[src/rtl/instr_fetch_unit.sv]
// +--------------------------------------------------------------------------+
// | Module  : instr_fetch_unit                                               |
// | Brief   : PC owner and instruction fetch front end. It issues req/ack    |
// |           reads to instruction memory and hands each word to decode      |
// |           over valid/ready. Redirects are applied through one port.      |
// | Option  : IFU_JUMP_PREDECODE_EN - follow J-type jumps locally.           |
// | Rev     : 1.0 - initial release                                          |
// +--------------------------------------------------------------------------+
`default_nettype none

module instr_fetch_unit #(
  parameter logic [31:0] RESET_PC = 32'h0000_0000
) (
  input  logic        clk,
  input  logic        rst_n,
  output logic        imem_req,
  output logic [31:0] imem_addr,
  input  logic        imem_ack,
  input  logic [31:0] imem_rdata,
  output logic [31:0] instr,
  output logic [31:0] instr_pc,
  output logic        instr_valid,
  input  logic        instr_ready,
  input  logic        redirect,
  input  logic [31:0] redirect_target,
  output logic [31:0] fetch_count
);

  localparam logic [1:0] S_IDLE  = 2'd0;
  localparam logic [1:0] S_FETCH = 2'd1;
  localparam logic [1:0] S_HOLD  = 2'd2;

  localparam logic [31:0] c_reset_pc = {RESET_PC[31:2], 2'b00};

  logic [1:0]  r_state;
  logic [1:0]  w_state_next;
  logic [31:0] r_pc;
  logic        r_flush;
  logic [31:0] r_flush_target;
  logic [31:0] r_instr;
  logic [31:0] r_instr_pc;
  logic [31:0] r_fetch_count;

  logic [31:0] w_pc_plus4;
  logic [31:0] w_seq_pc;
  logic [31:0] w_redirect_target;
  logic        w_unused_target_lsbs;

  assign w_pc_plus4           = r_pc + 32'd4;
  assign w_redirect_target    = {redirect_target[31:2], 2'b00};
  assign w_unused_target_lsbs = ^redirect_target[1:0];

`ifdef IFU_JUMP_PREDECODE_EN
  logic w_is_jump;
  assign w_is_jump = (imem_rdata[31:26] == 6'b000010);
  assign w_seq_pc  = w_is_jump ? {w_pc_plus4[31:28], imem_rdata[25:0], 2'b00}
                               : w_pc_plus4;
`else
  assign w_seq_pc  = w_pc_plus4;
`endif

  always_ff @(posedge clk) begin
    if (!rst_n) begin
      r_state <= S_IDLE;
    end else begin
      r_state <= w_state_next;
    end
  end

  always_comb begin
    w_state_next = r_state;
    case (r_state)
      S_IDLE:  w_state_next = S_FETCH;
      S_FETCH: begin
        if (imem_ack) begin
          w_state_next = (redirect || r_flush) ? S_FETCH : S_HOLD;
        end
      end
      S_HOLD:  begin
        if (redirect || instr_ready) begin
          w_state_next = S_FETCH;
        end
      end
      default: w_state_next = S_IDLE;
    endcase
  end

  always_comb begin
    imem_req    = (r_state == S_FETCH);
    instr_valid = (r_state == S_HOLD);
  end

  // A redirect seen while a read is outstanding cannot abort it; the word
  // is flushed when its ack finally arrives.
  always_ff @(posedge clk) begin
    if (!rst_n) begin
      r_pc           <= c_reset_pc;
      r_flush        <= 1'b0;
      r_flush_target <= 32'd0;
      r_instr        <= 32'd0;
      r_instr_pc     <= 32'd0;
      r_fetch_count  <= 32'd0;
    end else begin
      case (r_state)
        S_FETCH: begin
          if (imem_ack) begin
            if (redirect) begin
              r_pc    <= w_redirect_target;
              r_flush <= 1'b0;
            end else if (r_flush) begin
              r_pc    <= r_flush_target;
              r_flush <= 1'b0;
            end else begin
              r_instr    <= imem_rdata;
              r_instr_pc <= r_pc;
              r_pc       <= w_seq_pc;
            end
          end else if (redirect) begin
            r_flush        <= 1'b1;
            r_flush_target <= w_redirect_target;
          end
        end
        S_HOLD: begin
          if (redirect) begin
            r_pc <= w_redirect_target;
          end else if (instr_ready) begin
            r_fetch_count <= r_fetch_count + 32'd1;
          end
        end
        default: ;
      endcase
    end
  end

  assign imem_addr   = r_pc;
  assign instr       = r_instr;
  assign instr_pc    = r_instr_pc;
  assign fetch_count = r_fetch_count;

endmodule

`default_nettype wire

[config.mk]
export PLATFORM = ihp-sg13g2
export DESIGN_NAME = instr_fetch_unit
export DESIGN_NICKNAME = d
export VERILOG_FILES = /design/src/rtl/instr_fetch_unit.sv
export SDC_FILE = /design/constraint.sdc
export NUM_CORES = 1
export LEC_CHECK = 0
export ABC_AREA = 1
export BUFFER_PORTS_ARGS = -buffer_cell sg13g2_buf_2
export CAP_MARGIN = 20
export CORE_MARGIN = 18
export CORE_UTILIZATION = 24
export DETAILED_ROUTE_END_ITERATION = 10
export GPL_TIMING_DRIVEN = 0
export PLACE_DENSITY = 0.45
export SLEW_MARGIN = 10
export SYNTH_ARGS = -nofsm -noshare
export SYNTH_HDL_FRONTEND = slang
export SYNTH_SLANG_ARGS = --single-unit
[constraint.sdc]
create_clock -name clk -period 2.7 [get_ports clk]
set_input_delay 0.135 -clock clk [delete_from_list [all_inputs] [get_ports clk]]
set_output_delay 0.135 -clock clk [all_outputs]
set_load 0.01 [all_outputs]
==> results.toml, run 1 <==
[timing]
worst_slack_ns = 0.07358
fin_crit_sh = 0.9727
slew_headroom = 0.8693
setup_viol = 0
skew_ns = 0.007124
fin_tns_setup_ns = 0
worst_pin_slew_ns = 0.3278
min_period_ns = 2.626
max_freq_mhz = 380.7
drv_fanout = 1
rsz0062_at_grt = "true"
hold_violations = 0
slew_viol_final = 0

[clocking]
ctsHtreeMaxLevel = 5
clock_path_buffers = 3
clk_latency_ns = 0.38
cts_tree = "done"
cts_buffers = 49
clock_sinks = 157
path_clk_slew_ns = 0.03
cts_root_buf = "buf_8"

[floorplanning]
start_util = 0.2414
n_tap_cell = 0
die_area_mm2 = 0.07579
die_x_um = 275.3
pin_count = 199
die_y_um = 275.3
core-area_mm2 = 0.05693
core.rowCount = 63

[layout]
final_common_cell = "buf_2"
layout_common_cells = "193 x buf_2, 180 x buf_1, 168 x a21oi_1, 157 x tiehi, 153 x dfrbpq_1"
synthToLayoutAreaGrowth_pct = 46.42
fillCellCount = 3789
drive_gt1_frac = 0.1864
nets = 1549
diodes = 0

[power]
vdd.ir_drop.worst_uv = 6593
p_leak_uw = 2.396
p_per_area_mw_per_mm2 = 319.9

[synthesis]
postSynthAreaPerCell_um2 = 15.39
netlist_area_mm2 = 0.01374
yosysWarnings = 1
ys_seq_area_frac = 0.5596
ys_seq_elements = 157
syn_inst = 893
ys_types = 27

[placed_design]
gp_congestion = 0.5330
dp_slack_ns = -0.5002
post-dp-hpwl_um = 32170
io_buffers = 191

[global_routing]
grt_use_total = 0.07310
grt_pass1_wl_um = 61680
overflow = 0
grt_max_degree = 17
grt_pass1_vias = 8075
antenna_found_initial = 0

[setup_path]
cp_num_buf_inv = 2
slowest_delay_ns = 0.20
worstPathArrival_ns = 2.88
worstSetupPathDepth = 26
crit_family = "simple AND/OR/NAND/NOR gates"
startpoint_type = "register"
r2r_cells = 26
cpMaxStageDelayCell = "dfrbpq_2"
required_ns = 2.96
criticalPathCategory = "reg -> reg"
crit_path_end_kind = "register"
cp_max_fo = 5

[detailed_routing]
wl_metal4_um = 1107
drt-total-wl_um = 42110
avgViaCountPerCell = 5.230
drt_pass1_iterations = 4
vias = 7746
metal2_length_um = 21130
initialDrtViolationCount = 340
wire_per_inst_um = 28.43
dr_wl_metal3_um = 19810
top_layer_used = "Metal5"
drtAntennaViolNets = 0
drc_errors = 0

[hold_path]
hp-class = "in -> reg"
holdPathStages = 4

[status]
violations = "max-fanout violations"
outcome = "finished with violations"

[flow_run]
drv_cap = 0
==> where the power goes <==
part | switching (µW) | internal, µW | total (µW)
registers | 49.8 | 3290 | 3340
logic | 300 | 207 | 507
clock network | 831 | 1760 | 2590
==> tightest hold or removal path, delay by kind of cell <==
kind | cells | cell delay, ns
AOI/OAI and AO/OA | 2 | 0.08
buffers and inverters | 2 | 0.21
==> repair_timing <==
action / in CTS / in global routing
pin swaps: 22 / 30
setup endpoints to repair: 15 / 18
resized for setup: 5 / 6
cloned: 0 / 0
endpoints found under the hold margin: 85 / 0
setup buffers: 55 / 22
hold buffers: 65 / 0
==> cell usage after synthesis <==
cell	instances	share of area
nand3b_1	2	0.0018
nand2b_1	9	0.0059
nor2_1	58	0.031
nand2_1	48	0.025
nand2b_2	1	0.0011
nand4_1	5	0.0040
nand3_1	15	0.0099
nor2b_2	1	0.00092
a22oi_1	6	0.0047
inv_2	1	0.00053
inv_1	147	0.058
nor3_2	10	0.012
nor3_1	32	0.021
xnor2_1	6	0.0063
xor2_1	1	0.0011
and2_1	2	0.0013
tiehi	1	0.00053
buf_1	61	0.032
inv_4	1	0.00079
nand2_2	5	0.0040
a221oi_1	9	0.0095
dfrbpq_1	157	0.56
o21ai_1	137	0.090
a21oi_1	168	0.11
tielo	1	0.00053
nor2b_1	3	0.0020
nor2_2	6	0.0048
==> sequential cells by signal (all words and copies together) (netlist names) <==
signal / cells
r_flush: 1
r_flush_target: 30
imem_addr: 30
r_state: 2
fetch_count: 32
instr_pc: 30
instr: 32
==> metal layers <==
layer / vias up / track usage
Metal5: - / 0
Metal4: 3 / 0.001697
Metal3: 146 / 0.1245
Metal2: 3501 / 0.1709
Metal1: 4096 / -
==> cell type report <==
class                           instances  area (µm²)  share of cell area
Tie cell                              161        1168             0.05807
Buffer                                 61       442.7             0.02200
Sequential cell                       157        7699              0.3826
Clock inverter                          3       16.33           0.0008115
Multi-Input combinational cell        524        4795              0.2383
Inverter                              149       821.9             0.04084
Clock buffer                           49        1504             0.07475
Timing Repair Buffer                  377        3676              0.1827
==> metrics by stage <==
step           area (µm²)  hold WS (ns)  power (µW)  std cells    util
6_report            20120       0.08627        6437       1481  0.3535
5_1_grt             20120       0.09174        6673       1481  0.3535
4_1_cts             20020       0.05270        6495       1469  0.3517
3_5_place_dp        17020        0.2778        3805       1297  0.2990
3_3_place_gp        16630        0.2754        3776       1243  0.2922
2_1_floorplan       14900        0.2649        3570       1052       -
==> worst paths after layout <==
path                                  start                    endpoint  slack [ns]
setup / recovery  imem_addr[2]$_SDFFE_PN0P_  imem_addr[31]$_SDFFE_PN0P_        0.07
hold / removal                        rst_n   instr_pc[23]$_SDFFE_PN0P_        0.09
hold reg to reg   instr_pc[24]$_SDFFE_PN0P_   instr_pc[24]$_SDFFE_PN0P_        0.28
setup reg to reg  imem_addr[2]$_SDFFE_PN0P_  imem_addr[31]$_SDFFE_PN0P_        0.07
==> kinds of logic after synthesis <==
family / Yosys count / synth area share
flops: 157 / 0.5596
buf+inv: 210 / 0.09175
compound gates: 320 / 0.2156
other cells: 2 / 0.001056
simple gates: 197 / 0.1246
xor+xnor: 7 / 0.007393
No activity file was read; power rests on OpenSTA's default activity.
==> inputs of run 2 (changes only) <==
CORE_UTILIZATION = 39   (was 24)
PLACE_DENSITY = 0.64   (was 0.45)
clock period = 2.6 ns   (was 2.7 ns; I/O delays follow)
==> run 2 against run 1 <==
Against the previous run: the flow finishes with violations (max-fanout violations, negative setup slack); maximum frequency fell by 2.4%; global-route usage rose by 3.0 points; final area rose by 1.5%; critical endpoint unchanged; largest power group unchanged; sequential cell count did not move; clock-buffer cell count did not move; critical path depth did not move; critical path type unchanged.
==> results.toml, run 2 (synthesis results as in run 1) <==
[clocking]
clock_sinks = 157
clk_latency_ns = 0.37
clock_path_buffers = 3
cts_tree = "done"
cts_root_buf = "buf_8"
cts_buffers = 49
path_clk_slew_ns = 0.03
ctsHtreeMaxLevel = 5

[timing]
setup_viol = 6
rsz0062_at_grt = "true"
max_freq_mhz = 371.8
fin_tns_setup_ns = -0.4270
fin_crit_sh = 1.035
drv_fanout = 1
worst_slack_ns = -0.08972
min_period_ns = 2.690
worst_pin_slew_ns = 0.2788
hold_violations = 0
slew_headroom = 0.8888
skew_ns = 0.006684
slew_viol_final = 0

[layout]
synthToLayoutAreaGrowth_pct = 48.54
fin_area_mm2 = 0.02042
layout_common_cells = "208 x buf_1, 195 x buf_2, 167 x a21oi_1, 157 x tiehi, 151 x dfrbpq_1"
drive_gt1_frac = 0.1917
diodes = 0
final_common_cell = "buf_1"
nets = 1581

[placed_design]
postPlaceCellArea_mm2 = 0.01702
dp_slack_ns = -0.5093
gp_congestion = 0.5227
io_buffers = 191
post-dp-hpwl_um = 28640

[power]
p_per_area_mw_per_mm2 = 325.5
vdd.ir_drop.worst_uv = 6558
p_leak_uw = 1.020

[global_routing]
overflow = 0
grt_pass1_vias = 8217
antenna_found_initial = 0
grt_max_degree = 17
grt_use_total = 0.1032
grt_pass1_wl_um = 58890

[floorplanning]
core-area_mm2 = 0.03467
die_y_um = 223.7
pin_count = 199
die_area_mm2 = 0.05005
core.rowCount = 49
start_util = 0.3964
die_x_um = 223.7
n_tap_cell = 0

[flow_run]
drv_cap = 0

[setup_path]
crit_path_end_kind = "register"
reg2reg_slack_ns = -0.09
criticalPathCategory = "reg -> reg"
worstPathArrival_ns = 2.94
startpoint_type = "register"
required_ns = 2.85
cp_max_fo = 5
r2r-start = "imem_addr[3]$_SDFFE_PN0P_"
startpoint = "imem_addr[3]$_SDFFE_PN0P_"
worstSetupEndpoint = "imem_addr[31]$_SDFFE_PN0P_"
r2r_cells = 26
reg2reg_to = "imem_addr[31]$_SDFFE_PN0P_"

[status]
outcome = "finished with violations"
violations = "max-fanout violations, negative setup slack"

[hold_path]
hp-class = "in -> reg"

[detailed_routing]
initialDrtViolationCount = 408
drt_pass1_iterations = 4
drtAntennaViolNets = 0
dr_wl_metal3_um = 16350
avgViaCountPerCell = 5.369
metal2_length_um = 20220
drt-total-wl_um = 39080
drc_errors = 0
wl_metal4_um = 2481
wire_per_inst_um = 25.83
vias = 8124
==> run 2: cell types whose count changed in the layout (fill, tap and decap cells not counted), sizes merged <==
cell | previous run | this run
buf | 422 | 454
==> run 2: worst min-delay path by stage <==
stage	cells past startpoint	slack (ns)	from	end
2_1_floorplan	2	0.26	instr_ready	fetch_count[0]$_SDFFE_PN0P_
3_5_place_dp	2	0.28	instr_pc[29]$_SDFFE_PN0P_	instr_pc[29]$_SDFFE_PN0P_
5_1_grt	4	0.13	rst_n	r_flush_target[31]$_SDFFE_PN0P_
4_1_cts	4	0.12	rst_n	instr[0]$_SDFFE_PN0P_
6_report	4	0.13	rst_n	r_flush_target[31]$_SDFFE_PN0P_
3_3_place_gp	2	0.27	instr[17]$_SDFFE_PN0P_	instr[17]$_SDFFE_PN0P_
==> run 2: where the power goes <==
group | internal, µW | total, µW | switching, µW
logic | 215 | 524 | 309
registers | 3410 | 3460 | 48.7
clock network | 1830 | 2660 | 832
total | 5450 | 6650 | 1190
==> run 2: routing by layer <==
layer / vias to the layer above / global-route usage / part of all wire
Metal5: - / 0 / 0.00059
Metal1: 4158 / - / -
Metal3: 298 / 0.1546 / 0.42
Metal2: 3661 / 0.2612 / 0.52
Metal4: 7 / 0.01027 / 0.063
==> run 2: stage by stage <==
step / hold slack [ns] / total power, µW / util / std cells
CTS: 0.1163 / 6654 / 0.5883 / 1521
finish: 0.1310 / 6646 / 0.5888 / 1513
floorplan: 0.2599 / 3707 / - / 1052
global route: 0.1254 / 6839 / 0.5888 / 1513
global placement: 0.2749 / 3895 / 0.4796 / 1243
detailed placement: 0.2774 / 3930 / 0.4909 / 1297
==> run 2: timing repair <==
item	4_1_cts	5_1_grt
pin swaps	25	34
setup buffers	107	18
hold endpoints to repair	83	0
cloned	0	0
hold buffers	65	0
setup endpoints to repair	15	25
gates resized for setup	7	20
==> run 2: cell type report <==
type / instances / area [µm²]
repair buffers: 409 / 3935
inverters: 149 / 820.1
multi-input cells: 524 / 4826
plain buffers: 61 / 442.7
flip-flops and latches: 157 / 7702
clock inverters: 3 / 16.33
clock buffers: 49 / 1504
tie cells: 161 / 1168
fillers: 1904 / 14260
==> run 2: critical path, cell delays in order (launching register included) <==
cell	delay [ns]
dfrbpq_2	0.19
nand2_2	0.05
inv_2	0.04
nand2_2	0.05
nor2_2	0.08
nand2_2	0.06
buf_2	0.09
nor2_2	0.08
nand2_2	0.09
nor2_2	0.08
nand2_2	0.07
nor2_2	0.08
nand3_1	0.12
buf_1	0.10
nor2_2	0.09
nand2_2	0.07
nor2_2	0.07
nand3_1	0.12
nor3_2	0.11
nand3_1	0.15
nor3_2	0.12
nand3_1	0.16
nor3_2	0.17
nand3b_1	0.13
nand3_1	0.06
nand2_1	0.06
a21oi_1	0.06
==> inputs of run 3 (changes only) <==
RECOVER_POWER = 50   (was default)
==> run 3 against run 2 <==
Against the previous run: die area unchanged; utilization down 0.54 points; first-iteration DRC count up 0.25%; combinational power down 2%; cell count unchanged; wire length down 0.30%; maximum frequency up 0.71%; clock skew down 0.00061 ns; critical path type unchanged; power down 0.22%; the flow still finishes with violations (max-fanout violations, negative setup slack); highest routed layer unchanged; largest cell class unchanged; sequential share of layout area up 0.34 points; non-clock buffer count unchanged.
==> results.toml, run 3 (synthesis results as in run 1) <==
[detailed_routing]
vias = 8118
drc_errors = 0
drt_pass1_iterations = 4
drt-total-wl_um = 38960
wire_per_inst_um = 25.75
avgViaCountPerCell = 5.365
initialDrtViolationCount = 409
drtAntennaViolNets = 0

[global_routing]
grt_pass1_vias = 8217
antenna_found_initial = 0
grt_pass1_wl_um = 58890
grt_use_total = 0.1032
grt_max_degree = 17
overflow = 0

[timing]
min_period_ns = 2.671
hold_ws_ns = 0.1291
rsz0062_at_grt = "true"
drv_fanout = 1
setup_viol = 6
hold_violations = 0
skew_ns = 0.006073
max_freq_mhz = 374.4
slew_viol_final = 0
slew_headroom = 0.8799
worst_slack_ns = -0.07072
worst_pin_slew_ns = 0.3011
fin_crit_sh = 1.027

[flow_run]
drv_cap = 0

[setup_path]
cpMostUsedCell = "buf_1"
reg2reg_to = "imem_addr[6]$_SDFFE_PN0P_"
required_ns = 2.84
reg2reg_slack_ns = -0.07
slowest_delay_ns = 0.19
crit_path_end_kind = "register"
criticalPathCategory = "reg -> reg"
r2r_cells = 35
cpMaxStageDelayCell = "dfrbpq_2"
cp_max_fo = 2
r2r-start = "imem_addr[3]$_SDFFE_PN0P_"
worstPathArrival_ns = 2.91
startpoint_type = "register"

[layout]
nets = 1581
diodes = 0
instances_no_fill = 1513
fin_util = 0.5834
ff_latch_area_mm2 = 0.007700
synthToLayoutAreaGrowth_pct = 47.18
fillCellCount = 1960
final_common_cell = "buf_1"
drive_gt1_frac = 0.1236
multiInputGateArea_mm2 = 0.004826
layout_common_cells = "310 x buf_1, 167 x a21oi_1, 157 x tiehi, 152 x dfrbpq_1, 149 x inv_1"

[placed_design]
io_buffers = 191
gp_congestion = 0.5227
post-dp-hpwl_um = 28640
dp_slack_ns = -0.5093
dp.cells = 1297

[floorplanning]
core-area_mm2 = 0.03467
die_area_mm2 = 0.05005
core.rowCount = 49
die_y_um = 223.7
die_x_um = 223.7
pin_count = 199
start_util = 0.3964
n_tap_cell = 0

[clocking]
cts_buffers = 49
ctsHtreeMaxLevel = 5
cts_root_buf = "buf_8"
clock_sinks = 157
clk_latency_ns = 0.37
cts_tree = "done"
path_clk_slew_ns = 0.03
clock_path_buffers = 3

[power]
power_uw = 6631
vdd.ir_drop.worst_uv = 6521
p_leak_uw = 1.016
p_per_area_mw_per_mm2 = 327.8

[status]
outcome = "finished with violations"
violations = "max-fanout violations, negative setup slack"

[hold_path]
hp-class = "in -> reg"
worstHoldStart = "rst_n"
whs_endpoint = "r_flush_target[31]$_SDFFE_PN0P_"
holdPathStages = 4
==> run 3: cell count changes in the layout (fill, tap and decap cells not counted) <==
cell	previous run	this run
buf_1	208	310
buf_2	195	93
dfrbpq_1	151	152
dfrbpq_2	6	5
==> run 3: worst max-delay path, delay by kind of cell (launching register included) <==
kind	cells	cell delay (ns)
simple gates	4	0.24
buf+inv	28	1.88
compound gates	3	0.25
flops	1	0.19
==> run 3: through the flow <==
step	area, µm²	TNS [ns]
3_5_place_dp	17020	-4.144
4_1_cts	20400	-0.02002
2_1_floorplan	14900	0
3_3_place_gp	16630	-3.783
6_report	20230	-0.3061
5_1_grt	20230	-1.953
==> run 3: worst max-delay path by stage <==
stage	startpoint	to	slack, ns
finish	imem_addr[3]$_SDFFE_PN0P_	imem_addr[6]$_SDFFE_PN0P_	-0.07
CTS	imem_addr[3]$_SDFFE_PN0P_	imem_addr[14]$_SDFFE_PN0P_	-0.01
global placement	imem_addr[2]$_SDFFE_PN0P_	imem_addr[31]$_SDFFE_PN0P_	-0.45
global route	imem_addr[3]$_SDFFE_PN0P_	imem_addr[31]$_SDFFE_PN0P_	-0.28
floorplan	imem_addr[2]$_SDFFE_PN0P_	imem_addr[31]$_SDFFE_PN0P_	0.03
detailed placement	imem_addr[2]$_SDFFE_PN0P_	imem_addr[31]$_SDFFE_PN0P_	-0.51
==> run 3: power by group <==
group / internal (µW) / total, µW / switching (µW)
Combinational: 203 / 511 / 307
Clock: 1830 / 2660 / 832
Sequential: 3410 / 3460 / 47.4
==> run 3: repair_timing <==
action | 4_1_cts | 5_1_grt
pin swaps | 25 | 34
endpoints found under the setup margin | 15 | 25
setup buffers | 107 | 18
endpoints found under the hold margin | 83 | 0
hold buffers | 65 | 0
gates resized for setup | 7 | 20
==> run 3: metal layers <==
layer	up-vias	routed length [µm]	track usage
Metal3	339	16320	0.1546
Metal2	3620	19870	0.2612
Metal5	-	4	0
Metal1	4157	-	-
Metal4	2	2768	0.01027
==> run 3: final cells by class <==
class | count | area share
multi-input combinational | 524 | 0.2386
buffer | 61 | 0.02189
inverter | 149 | 0.04054
sequential | 157 | 0.3807
clock buffer | 49 | 0.07436
tie | 161 | 0.05776
clock inverter | 3 | 0.0008072
timing repair buffer | 409 | 0.1854
